**config.mk**
```make
export PLATFORM = asap7
export DESIGN_NAME = io_bus_master_flat
export DESIGN_NICKNAME = d
export VERILOG_FILES = /design/src/rtl/io_bus_master_pkg.sv /design/src/rtl/io_bus_master_if.sv /design/src/rtl/io_bus_master_byte_lane.sv /design/src/rtl/io_bus_master.sv /design/src/flat_wrapper.sv
export SDC_FILE = /design/constraint.sdc
export NUM_CORES = 1
export LEC_CHECK = 0
export BUFFER_PORTS_ARGS = -buffer_cell BUFx2_ASAP7_75t_R
export CAP_MARGIN = 10
export CORE_MARGIN = 1
export CORE_UTILIZATION = 56
export CORNER = WC
export CTS_CLUSTER_SIZE = 24
export DETAILED_ROUTE_END_ITERATION = 16
export PLACE_DENSITY_LB_ADDON = 0.25
export REMOVE_ABC_BUFFERS = 1
export SLEW_MARGIN = 40
export SYNTH_ARGS = -nofsm -noshare
export SYNTH_HDL_FRONTEND = slang
export SYNTH_SLANG_ARGS = --single-unit
export TNS_END_PERCENT = 30
```
**constraint.sdc**
```tcl
# times in ps, capacitances in fF
create_clock -name CLK -period 1120 [get_ports CLK]
set_input_delay 112 -clock CLK [delete_from_list [all_inputs] [get_ports CLK]]
set_output_delay 112 -clock CLK [all_outputs]
set_load 1 [all_outputs]
```
**src/rtl/io_bus_master_pkg.sv**
```systemverilog
// Shared definitions for the memory-mapped I/O bus initiator: size codes,
// FSM states and defaults. Package name io_bus_pkg.
package io_bus_pkg;

  localparam logic [1:0] SZ_BYTE = 2'd0;
  localparam logic [1:0] SZ_HALF = 2'd1;
  localparam logic [1:0] SZ_WORD = 2'd2;

  localparam int IO_FLAG_BIT            = 31;
  localparam int DEFAULT_TIMEOUT_CYCLES = 1024;

  typedef enum logic [1:0] {
    ST_IDLE  = 2'd0,
    ST_ISSUE = 2'd1,
    ST_NEXT  = 2'd2,
    ST_RESP  = 2'd3
  } state_t;

  // Byte count for a size code; 0 marks the illegal encoding.
  function automatic logic [2:0] size_bytes(input logic [1:0] sz);
    case (sz)
      SZ_BYTE: return 3'd1;
      SZ_HALF: return 3'd2;
      SZ_WORD: return 3'd4;
      default: return 3'd0;
    endcase
  endfunction

endpackage

```
**src/rtl/io_bus_master_if.sv**
```systemverilog
// CPU request/response port plus byte-wide I/O controller bus of io_bus_master.
// Request: accepted on a CLK edge where REQ_VALID && REQ_READY; REQ_* must be
// stable while REQ_VALID waits. Response: RSP_VALID is a one-cycle pulse with no
// back-pressure. Bus: WE/RREQ held until the cycle RDY pulses, gated off by RDY.
interface io_bus_master_if;

  logic        REQ_VALID;
  logic        REQ_READY;
  logic        REQ_WE;
  logic [31:0] REQ_ADDR;
  logic [31:0] REQ_WDATA;
  logic [1:0]  REQ_SIZE;
  logic        REQ_UNSIGNED;
  logic        RSP_VALID;
  logic [31:0] RSP_RDATA;
  logic        RSP_ERR;
  logic [31:0] ADDR;
  logic [31:0] BUS_DOUT;
  logic        WE;
  logic        RREQ;
  logic        RDY;
  logic [31:0] BUS_DIN;

  modport master (
    input  REQ_VALID, REQ_WE, REQ_ADDR, REQ_WDATA, REQ_SIZE, REQ_UNSIGNED,
    output REQ_READY, RSP_VALID, RSP_RDATA, RSP_ERR,
    output ADDR, BUS_DOUT, WE, RREQ,
    input  RDY, BUS_DIN
  );

  modport slave (
    output REQ_VALID, REQ_WE, REQ_ADDR, REQ_WDATA, REQ_SIZE, REQ_UNSIGNED,
    input  REQ_READY, RSP_VALID, RSP_RDATA, RSP_ERR,
    input  ADDR, BUS_DOUT, WE, RREQ,
    output RDY, BUS_DIN
  );

endinterface

```
**src/rtl/io_bus_master_byte_lane.sv**
```systemverilog
// Load reassembly for io_bus_master: four registered byte lanes and a
// combinational sign/zero extension of the assembled value.
module io_byte_lane
  import io_bus_pkg::*;
(
  input  logic        CLK,
  input  logic        RST,
  input  logic        clr,
  input  logic        cap_en,
  input  logic [1:0]  cap_idx,
  input  logic [7:0]  cap_byte,
  input  logic [1:0]  size,
  input  logic        uns,
  output logic [31:0] result
);

  logic [3:0][7:0] lanes;

  always_ff @(posedge CLK or posedge RST) begin
    if (RST) begin
      lanes <= '0;
    end else if (clr) begin
      lanes <= '0;
    end else if (cap_en) begin
      lanes[cap_idx] <= cap_byte;
    end
  end

  always_comb begin
    result = lanes;
    case (size)
      SZ_BYTE: result = uns ? {24'h0, lanes[0]} : {{24{lanes[0][7]}}, lanes[0]};
      SZ_HALF: result = uns ? {16'h0, lanes[1], lanes[0]}
                            : {{16{lanes[1][7]}}, lanes[1], lanes[0]};
      default: result = lanes;
    endcase
  end

endmodule

```
**src/rtl/io_bus_master.sv**
```systemverilog
// CPU-side initiator: splits one load/store into little-endian byte transfers on
// the I/O controller bus and returns a single response. Optional RDY timeout
// is compiled in with `define IO_TIMEOUT_EN.
module io_bus_master
  import io_bus_pkg::*;
#(
  parameter int TIMEOUT_CYCLES = DEFAULT_TIMEOUT_CYCLES
)(
  input  logic            CLK,
  input  logic            RST,
  io_bus_master_if.master bus,
  output state_t          dbg_state
);

  state_t      state, state_n;
  logic        we_r, we_n;
  logic [31:0] base_r, base_n;
  logic [31:0] wdata_r, wdata_n;
  logic [1:0]  size_r, size_n;
  logic        uns_r, uns_n;
  logic        err_r, err_n;
  logic        flag_r, flag_n;
  logic [1:0]  idx_r, idx_n;
  logic [31:0] addr_r, addr_n;
  logic [7:0]  dout_r, dout_n;

  logic        lane_clr;
  logic        cap_en;
  logic [31:0] lane_result;
  logic [2:0]  req_bytes;
  logic [31:0] last_addr;
  logic [2:0]  cur_bytes;
  logic [1:0]  last_idx;
  logic [1:0]  idx_inc;

`ifdef IO_TIMEOUT_EN
  localparam int CW = (TIMEOUT_CYCLES > 1) ? $clog2(TIMEOUT_CYCLES) : 1;
  localparam logic [CW-1:0] TO_LAST = CW'(TIMEOUT_CYCLES - 1);
  logic [CW-1:0] cnt_r, cnt_n;
`endif

  always_ff @(posedge CLK or posedge RST) begin
    if (RST) begin
      state   <= ST_IDLE;
      we_r    <= 1'b0;
      base_r  <= '0;
      wdata_r <= '0;
      size_r  <= SZ_BYTE;
      uns_r   <= 1'b0;
      err_r   <= 1'b0;
      flag_r  <= 1'b0;
      idx_r   <= '0;
      addr_r  <= '0;
      dout_r  <= '0;
`ifdef IO_TIMEOUT_EN
      cnt_r   <= '0;
`endif
    end else begin
      state   <= state_n;
      we_r    <= we_n;
      base_r  <= base_n;
      wdata_r <= wdata_n;
      size_r  <= size_n;
      uns_r   <= uns_n;
      err_r   <= err_n;
      flag_r  <= flag_n;
      idx_r   <= idx_n;
      addr_r  <= addr_n;
      dout_r  <= dout_n;
`ifdef IO_TIMEOUT_EN
      cnt_r   <= cnt_n;
`endif
    end
  end

  always_comb begin
    state_n  = state;
    we_n     = we_r;
    base_n   = base_r;
    wdata_n  = wdata_r;
    size_n   = size_r;
    uns_n    = uns_r;
    err_n    = err_r;
    flag_n   = flag_r;
    idx_n    = idx_r;
    addr_n   = addr_r;
    dout_n   = dout_r;
    lane_clr = 1'b0;
    cap_en   = 1'b0;
`ifdef IO_TIMEOUT_EN
    cnt_n    = cnt_r;
`endif
    req_bytes = size_bytes(bus.REQ_SIZE);
    // Last byte address wraps mod 2^32, so a run crossing out of I/O space is caught.
    last_addr = bus.REQ_ADDR + 32'(req_bytes) - 32'd1;
    cur_bytes = size_bytes(size_r);
    last_idx  = 2'(cur_bytes - 3'd1);
    idx_inc   = idx_r + 2'd1;

    case (state)
      ST_IDLE: begin
        if (bus.REQ_VALID) begin
          we_n     = bus.REQ_WE;
          base_n   = bus.REQ_ADDR;
          wdata_n  = bus.REQ_WDATA;
          size_n   = bus.REQ_SIZE;
          uns_n    = bus.REQ_UNSIGNED;
          lane_clr = 1'b1;
          if (req_bytes == 3'd0 || !bus.REQ_ADDR[IO_FLAG_BIT] || !last_addr[IO_FLAG_BIT]) begin
            err_n   = 1'b1;
            state_n = ST_RESP;
          end else begin
            err_n   = 1'b0;
            idx_n   = 2'd0;
            flag_n  = 1'b1;
            addr_n  = bus.REQ_ADDR;
            dout_n  = bus.REQ_WDATA[7:0];
`ifdef IO_TIMEOUT_EN
            cnt_n   = '0;
`endif
            state_n = ST_ISSUE;
          end
        end
      end
      ST_ISSUE: begin
        if (bus.RDY) begin
          flag_n  = 1'b0;
          cap_en  = ~we_r;
          state_n = ST_NEXT;
        end
`ifdef IO_TIMEOUT_EN
        else if (cnt_r == TO_LAST) begin
          flag_n  = 1'b0;
          err_n   = 1'b1;
          state_n = ST_RESP;
        end else begin
          cnt_n = cnt_r + CW'(1);
        end
`endif
      end
      ST_NEXT: begin
        if (idx_r == last_idx) begin
          state_n = ST_RESP;
        end else begin
          idx_n   = idx_inc;
          addr_n  = base_r + 32'(idx_inc);
          dout_n  = 8'(wdata_r >> {idx_inc, 3'b000});
          flag_n  = 1'b1;
`ifdef IO_TIMEOUT_EN
          cnt_n   = '0;
`endif
          state_n = ST_ISSUE;
        end
      end
      ST_RESP: state_n = ST_IDLE;
      default: state_n = ST_IDLE;
    endcase
  end

  io_byte_lane u_lane (
    .CLK      (CLK),
    .RST      (RST),
    .clr      (lane_clr),
    .cap_en   (cap_en),
    .cap_idx  (idx_r),
    .cap_byte (bus.BUS_DIN[7:0]),
    .size     (size_r),
    .uns      (uns_r),
    .result   (lane_result)
  );

  // The controller leaves its wait state while RDY is high, so the request
  // must drop in that same cycle or it would start a second transfer.
  assign bus.WE        = flag_r &  we_r & ~bus.RDY;
  assign bus.RREQ      = flag_r & ~we_r & ~bus.RDY;
  assign bus.ADDR      = addr_r;
  assign bus.BUS_DOUT  = {24'h0, dout_r};
  assign bus.REQ_READY = (state == ST_IDLE);
  assign bus.RSP_VALID = (state == ST_RESP);
  assign bus.RSP_ERR   = (state == ST_RESP) & err_r;
  assign bus.RSP_RDATA = ((state == ST_RESP) && !err_r && !we_r) ? lane_result : 32'h0;
  assign dbg_state     = state;

  logic unused_ok;
  assign unused_ok = ^{bus.BUS_DIN[31:8], TIMEOUT_CYCLES[0]};

endmodule

```
**src/flat_wrapper.sv**
```systemverilog
// flat-port wrapper written by rule: the top's interface ports become plain ports
module io_bus_master_flat import io_bus_pkg::*;
#(
  parameter int TIMEOUT_CYCLES = DEFAULT_TIMEOUT_CYCLES
)
  (CLK, RST, dbg_state, bus_REQ_VALID, bus_REQ_WE, bus_REQ_ADDR, bus_REQ_WDATA, bus_REQ_SIZE, bus_REQ_UNSIGNED, bus_REQ_READY, bus_RSP_VALID, bus_RSP_RDATA, bus_RSP_ERR, bus_ADDR, bus_BUS_DOUT, bus_WE, bus_RREQ, bus_RDY, bus_BUS_DIN);
  io_bus_master_if bus_i ();
  input  logic CLK;
  input  logic RST;
  output state_t dbg_state;
  input wire logic [$bits(bus_i.REQ_VALID)-1:0] bus_REQ_VALID;
  input wire logic [$bits(bus_i.REQ_WE)-1:0] bus_REQ_WE;
  input wire logic [$bits(bus_i.REQ_ADDR)-1:0] bus_REQ_ADDR;
  input wire logic [$bits(bus_i.REQ_WDATA)-1:0] bus_REQ_WDATA;
  input wire logic [$bits(bus_i.REQ_SIZE)-1:0] bus_REQ_SIZE;
  input wire logic [$bits(bus_i.REQ_UNSIGNED)-1:0] bus_REQ_UNSIGNED;
  output wire logic [$bits(bus_i.REQ_READY)-1:0] bus_REQ_READY;
  output wire logic [$bits(bus_i.RSP_VALID)-1:0] bus_RSP_VALID;
  output wire logic [$bits(bus_i.RSP_RDATA)-1:0] bus_RSP_RDATA;
  output wire logic [$bits(bus_i.RSP_ERR)-1:0] bus_RSP_ERR;
  output wire logic [$bits(bus_i.ADDR)-1:0] bus_ADDR;
  output wire logic [$bits(bus_i.BUS_DOUT)-1:0] bus_BUS_DOUT;
  output wire logic [$bits(bus_i.WE)-1:0] bus_WE;
  output wire logic [$bits(bus_i.RREQ)-1:0] bus_RREQ;
  input wire logic [$bits(bus_i.RDY)-1:0] bus_RDY;
  input wire logic [$bits(bus_i.BUS_DIN)-1:0] bus_BUS_DIN;
  assign bus_i.REQ_VALID = bus_REQ_VALID;
  assign bus_i.REQ_WE = bus_REQ_WE;
  assign bus_i.REQ_ADDR = bus_REQ_ADDR;
  assign bus_i.REQ_WDATA = bus_REQ_WDATA;
  assign bus_i.REQ_SIZE = bus_REQ_SIZE;
  assign bus_i.REQ_UNSIGNED = bus_REQ_UNSIGNED;
  assign bus_REQ_READY = bus_i.REQ_READY;
  assign bus_RSP_VALID = bus_i.RSP_VALID;
  assign bus_RSP_RDATA = bus_i.RSP_RDATA;
  assign bus_RSP_ERR = bus_i.RSP_ERR;
  assign bus_ADDR = bus_i.ADDR;
  assign bus_BUS_DOUT = bus_i.BUS_DOUT;
  assign bus_WE = bus_i.WE;
  assign bus_RREQ = bus_i.RREQ;
  assign bus_i.RDY = bus_RDY;
  assign bus_i.BUS_DIN = bus_BUS_DIN;
  io_bus_master #(.TIMEOUT_CYCLES(TIMEOUT_CYCLES)) u_core (.CLK(CLK), .RST(RST), .bus(bus_i), .dbg_state(dbg_state));
endmodule
```
==> metrics.md, run 1 <==
| Metric | Value |
|---|---|
| Commonest cells after routing, fill and taps aside | `BUFx2, DFFASRHQNx1, TIEHIx1` |
| CP peak stage delay | `162 ps` |
| # setup viols final | `0` |
| CP Class | `flip-flop to flip-flop` |
| CTS H-tree depth | `4` |
| Core Util, Final | `0.6772` |
| Core area | `223.7 um^2` |
| First-pass GRT wire length | `4333 um` |
| Design area | `151.5 um^2` |
| Critical Path Sink | `u_core.bus.ADDR[27]` |
| MaxCap Viol Count | `0` |
| Num rows | `55` |
| Outcome | `finished clean` |
| Maximum number of pins on one net before global-route repair | `97` |
| Clock buffer depth | `2` |
| Async SR Flop Fraction | `1.000` |
| DIE HEIGHT | `17.11 um` |
| Final period util | `0.7632` |
| Post-synthesis cell area | `127.8 um^2` |
| Critical Path RT | `1207 ps` |
| Critical path's slowest cell | `DFFASRHQNx1` |
| Primary FF master, synth | `DFFASRHQNx1` |
| Drt drc | `0` |
| Worst slew margin | `0.4239` |
| Worst Path Arrival | `942 ps` |
| Clock Sinks | `146` |
| Critical path fanouts, max | `14` |
| Critical Path Most Common Cell | `OR4x1` |
| R2R Path End | `u_core.bus.ADDR[27]` |
| Cts repair resizes | `0` |
| WP buf/inv | `0` |
| Via/cell ratio | `7.087` |
| Seq/Total Area, Yosys | `0.4330` |
| Worst-Margin Slew | `184.3 ps` |
| Worst path cell trace | `XOR2x2 > FAx1 > OR5x1 > OR4x1 > OR4x1 > OR4x1 > OR3x1 > XNOR2x1 > OA21x2 > AOI21x1` |
| Final Hold Violating Endpoints | `0` |
| GP Congestion | `0.5417` |
| Hold Path Origin | `bus_REQ_WDATA[21]` |
| Max IR drop VDD | `1625 uV` |
| Initial Util | `0.5713` |
| Clock Latency Late Sink | `125 ps` |
| Highest Clock Rate | `1.170 GHz` |
| GRT overflow | `0` |
| Vias in the first global route | `8684` |
| TritonRoute pass-1 iters | `4` |
| CTS tree | `built` |
| Delay-heaviest family, CP | `simple AND/OR/NAND/NOR gates` |
| Clock skew | `8.432 ps` |
| Post-synth cell types | `36` |
| Share of cells above drive strength 1 | `0.3772` |
| Die Span X | `17.11 um` |
| DR WL/cell | `2.016 um` |
| Setup Fix Bufs, Post-CTS | `0` |
| Cell Area, Placed | `143.9 um^2` |
| R2R depth | `10` |
| Crit Reg-Reg Startpoint | `u_core.idx_r[1]` |
| Die area | `292.6 um^2` |
| Minimum clock period | `854.8 ps` |
| Vias | `9405` |
| Input/output buffers | `158` |
| P_leak | `1528 nW` |
| Boundary pin count | `207` |
| Final Max Tran Viols | `0` |
| Total Power Consumption | `0.0006922 W` |
| ANT nets after route | `0` |
| Initial DRC count | `172` |
| Pwr Density | `4569 nW/um^2` |
| #FFs+latches synth | `146` |
| Commonest non-fill, non-tap cell in the layout | `BUFx2` |
| Area delta synth->final | `18.54%` |
| DP HPWL | `1879 um` |
| Critical Path Start | `u_core.idx_r[1]` |
| Total CTS buffers | `17` |
| Crit. End Element | `flip-flop` |
| Synthesis warning total | `1` |
| TNS Setup | `0 ps` |
| RSZ-0062 raised after global routing | `no` |
| Startpoint types | `flip-flop` |
| CTS clock-pin slew for the worst setup and hold paths | `25 ps` |
| Worst min path class | `input pin to flip-flop` |
| Reg2Reg Setup Slack | `265 ps` |
| Critical Path Stages | `10` |
| Root Driver | `BUFx4` |
| Syn Inst Count | `946` |
| Layout net count | `1309` |
| # diodes | `0` |
| Total GRT Usage | `0.1121` |
| Setup slack at placement | `261.3 ps` |
| Routed wire length | `2675 um` |
| Worst Slack Setup Final | `265.2 ps` |
| Mean Syn Cell Area | `0.1351 um^2` |
[metal layers]
layer	global-route usage	up-vias	part of all wire	routed length, um
M7	0	-	0	0
M3	0.2123	631	0.47	1260
M1	-	3486	-	-
M6	0	0	0	0
M2	0.2664	5174	0.37	993
M4	0.03726	114	0.11	300
M5	0.03827	0	0.045	121
[synth_stat cells (21+ instances only)]
cell type / number / share of area
OR3x1: 57 / 0.039
NOR2x1: 37 / 0.025
NAND2x1: 117 / 0.080
OA21x2: 142 / 0.11
AOI21x1: 21 / 0.019
AND3x1: 22 / 0.015
AO21x1: 61 / 0.042
BUFx2: 122 / 0.070
DFFASRHQNx1: 146 / 0.43
INVx1: 76 / 0.026
OA211x2: 49 / 0.045
[cell families (layout without fill, tap and decap cells)]
logic type,count (synthesis),after routing,synth area share
other,2,170,0.0006845
DFF,146,146,0.4330
xor gates and xnor gates,19,19,0.02407
AOI/OAI and AO/OA,298,298,0.2455
buffers and inverters,199,302,0.09605
adders and majority gates,1,1,0.001597
and+or+nand+nor,281,281,0.1991
[layout make-up]
| cell class | instances | area, um^2 |
|---|---|---|
| multi-input cells | 599 | 60.11 |
| tie cells | 170 | 7.436 |
| inverters | 77 | 3.426 |
| fillers | 1240 | 72.23 |
| repair buffers | 193 | 16.74 |
| well taps | 110 | 3.208 |
| clock buffers | 23 | 4.403 |
| flip-flops and latches | 146 | 55.35 |
| clock inverters | 9 | 0.8311 |
[sequential cells by signal, indices dropped and copies added (netlist names), 2 cells and up]
name / cells
u_core.base_r: 32
u_core.bus.ADDR: 32
u_core.u_lane.lanes: 32
u_core.wdata_r: 32
u_core.dout_r: 8
u_core.dbg_state: 2
u_core.idx_r: 2
u_core.size_r: 2
[metrics by stage]
stage / cells / hold WS, ps
CTS: 1316 / 15.86
global route: 1327 / 9.919
global placement: 1272 / 82.30
floorplan: 992 / 79.06
detailed placement: 1284 / 82.92
finish: 1327 / 18.98
[timing repair]
action                                 4_1_cts  5_1_grt
endpoints found under the hold margin        0       13
setup endpoints to repair                    0        0
hold buffers                                 0        1
[power breakdown]
group	internal, W	switching, W
Clock	0.0000667	0.0000493
Combinational	0.000177	0.000147
Sequential	0.000203	0.0000468
[worst reg2reg max path: cells and delay by family (launching register included)]
family          cells  stage delay [ps]
xor+xnor            2              116
compound gates      2               56
flops               1              162
simple gates        5              427
fa+ha+maj           1               56
[worst min-delay path by stage]
stage               slack, ps  cells past startpoint            endpoint
floorplan                  79                      1  u_core.bus.ADDR[1]
global placement           82                      1  u_core.bus.ADDR[1]
detailed placement         83                      1  u_core.bus.ADDR[1]
CTS                        16                      2  u_core.wdata_r[17]
global route               10                      2  u_core.wdata_r[25]
finish                     19                      2  u_core.wdata_r[21]
Note: power is estimated with default switching activity, not from simulation.
==> run 2: changes to the inputs <==
--- a/config.mk
+++ b/config.mk
@@ -8,7 +8,7 @@
 export BUFFER_PORTS_ARGS = -buffer_cell BUFx2_ASAP7_75t_R
 export CAP_MARGIN = 10
 export CORE_MARGIN = 1
-export CORE_UTILIZATION = 56
+export CORE_UTILIZATION = 51
 export CORNER = WC
 export CTS_CLUSTER_SIZE = 24
 export DETAILED_ROUTE_END_ITERATION = 16
==> constraint.sdc (replaced) <==
# times in ps, capacitances in fF
create_clock -name CLK -period 710 [get_ports CLK]
set_input_delay 71 -clock CLK [delete_from_list [all_inputs] [get_ports CLK]]
set_output_delay 71 -clock CLK [all_outputs]
set_load 1 [all_outputs]
==> metrics.md, run 2 (synthesis gave the netlist of run 1 again) <==
| Metric | Value |
|---|---|
| Outcome | `finished clean` |
| Core Util, Final | `0.6459` |
| Share of cells above drive strength 1 | `0.4326` |
| Area delta synth->final | `24.79%` |
| CP Class | `flip-flop to flip-flop` |
| Boundary pin count | `207` |
| Total GRT Usage | `0.1043` |
| Final period util | `0.9789` |
| Core area | `246.9 um^2` |
| # setup viols final | `0` |
| FILL cells | `1372` |
| Setup slack at placement | `9.512 ps` |
| CTS clock-pin slew for the worst setup and hold paths | `23 ps` |
| Input/output buffers | `158` |
| Switching Power | `0.0003881 W` |
| Worst min path class | `input pin to flip-flop` |
| Net Sw Frac | `0.3551` |
| Critical path fanouts, max | `4` |
| Initial Util | `0.5176` |
| Clock Sinks | `146` |
| Pwr Density | `6852 nW/um^2` |
| Worst slew margin | `0.4698` |
| DIE HEIGHT | `17.83 um` |
| Maximum number of pins on one net before global-route repair | `59` |
| Vias | `10020` |
| Drt drc | `0` |
| RSZ-0062 raised after global routing | `no` |
| GP Congestion | `0.5525` |
| Clock Latency Late Sink | `125 ps` |
| Worst Slack Setup Final | `15.01 ps` |
| # diodes | `0` |
| Critical Path RT | `800 ps` |
| Clock buffer depth | `2` |
| Total CTS buffers | `17` |
| Max IR drop VDD | `2516 uV` |
| Comb pwr share | `0.481` |
| TritonRoute pass-1 iters | `4` |
| Vias in the first global route | `8958` |
| Final Max Tran Viols | `0` |
| Worst Path Arrival | `785 ps` |
| Root Driver | `BUFx4` |
| Worst-Margin Slew | `169.7 ps` |
| Sequential Power Share | `0.358` |
| DR WL/cell | `1.924 um` |
| Die area | `317.9 um^2` |
| Startpoint types | `flip-flop` |
| Commonest non-fill, non-tap cell in the layout | `BUFx2` |
| Clock skew | `7.902 ps` |
| DP HPWL | `1979 um` |
| Highest Clock Rate | `1.439 GHz` |
| CTS tree | `built` |
| Via/cell ratio | `6.902` |
| Commonest cells after routing, fill and taps aside | `BUFx2, DFFASRHQNx1, TIEHIx1` |
| Internal power consumption | `0.0007032 W` |
| Final Hold Violating Endpoints | `0` |
| ANT nets after route | `0` |
| MaxCap Viol Count | `0` |
| Routed wire length | `2794 um` |
| First-pass GRT wire length | `4389 um` |
| P_leak | `1627 nW` |
| Clock share of power | `0.161` |
| Crit. End Element | `flip-flop` |
| Minimum clock period | `695.0 ps` |
| GRT overflow | `0` |
| Initial DRC count | `188` |
| Num rows | `58` |
| Layout net count | `1428` |
| Die Span X | `17.83 um` |
| CTS H-tree depth | `4` |
==> run 2: worst paths after layout <==
kind                                    start                       to  slack, ps  depth (start not counted)
min in group asynchronous                 RST      u_core.bus.ADDR[13]         16                          4
setup reg to reg              u_core.idx_r[0]      u_core.bus.ADDR[27]         15                         10
hold / removal              bus_REQ_WDATA[23]       u_core.wdata_r[23]          7                          3
max in group asynchronous                 RST  u_core.u_lane.lanes[12]        506                          7
hold reg to reg            u_core.bus.ADDR[1]       u_core.bus.ADDR[1]         84                          1
setup / recovery              u_core.idx_r[0]      u_core.bus.ADDR[27]         15                         10
==> run 2: per-layer routing <==
layer | GRT usage | wire (um) | vias to the layer above
M1 | - | - | 3724
M2 | 0.2468 | 1043 | 5532
M3 | 0.2092 | 1382 | 645
M4 | 0.02664 | 274 | 120
M5 | 0.02981 | 94 | 0
M6 | 0 | 0 | 0
M7 | 0 | 0 | -
==> run 2: metrics by stage <==
stage	power [W]	hold slack [ps]	instance area [um^2]	TNS [ps]	cells
after floorplan	0.0008072	78.98	126.3	-62372	992
after CTS	0.001088	0.8633	156.5	0	1421
after global routing	0.001134	0.07858	159.5	0	1452
after detailed placement	0.0009061	84.06	145.6	0	1310
final	0.001093	6.971	159.5	0	1452
after global placement	0.0008951	82.36	143.7	0	1295
==> run 2: layout make-up <==
cell class | instances | area (um^2) | share of cell area
tap | 116 | 3.383 | 0.02121
sequential | 146 | 55.35 | 0.3470
inverter | 77 | 3.426 | 0.02148
multi-input combinational | 599 | 60.11 | 0.3769
timing repair buffer | 312 | 24.60 | 0.1542
clock buffer | 22 | 4.097 | 0.02569
clock inverter | 10 | 1.094 | 0.006856
tie | 170 | 7.436 | 0.04662
==> run 2: timing repair <==
item	4_1_cts	5_1_grt
resized for setup	0	0
hold endpoints to repair	108	23
hold buffers	79	23
endpoints found under the setup margin	0	4
setup buffers	0	1
==> run 2: critical path, stage by stage (launching register included) <==
cell and delay (ps):
DFFASRHQNx1 110, XOR2x2 66, FAx1 31, OR5x1 78, OR4x1 82, OR4x1 75, OR4x1 74, OR3x1 55
XNOR2x1 33, OA21x2 39, AOI21x1 17
==> run 2: power by group through the flow <==
stage	combinational, W	sequential [W]	clock [W]
final	0.000525	0.000392	0.000176
after global routing	0.000552	0.000398	0.000184
after CTS	0.000519	0.000392	0.000178
after detailed placement	0.000511	0.000395	0
after global placement	0.000501	0.000394	0
after floorplan	0.000406	0.000401	0
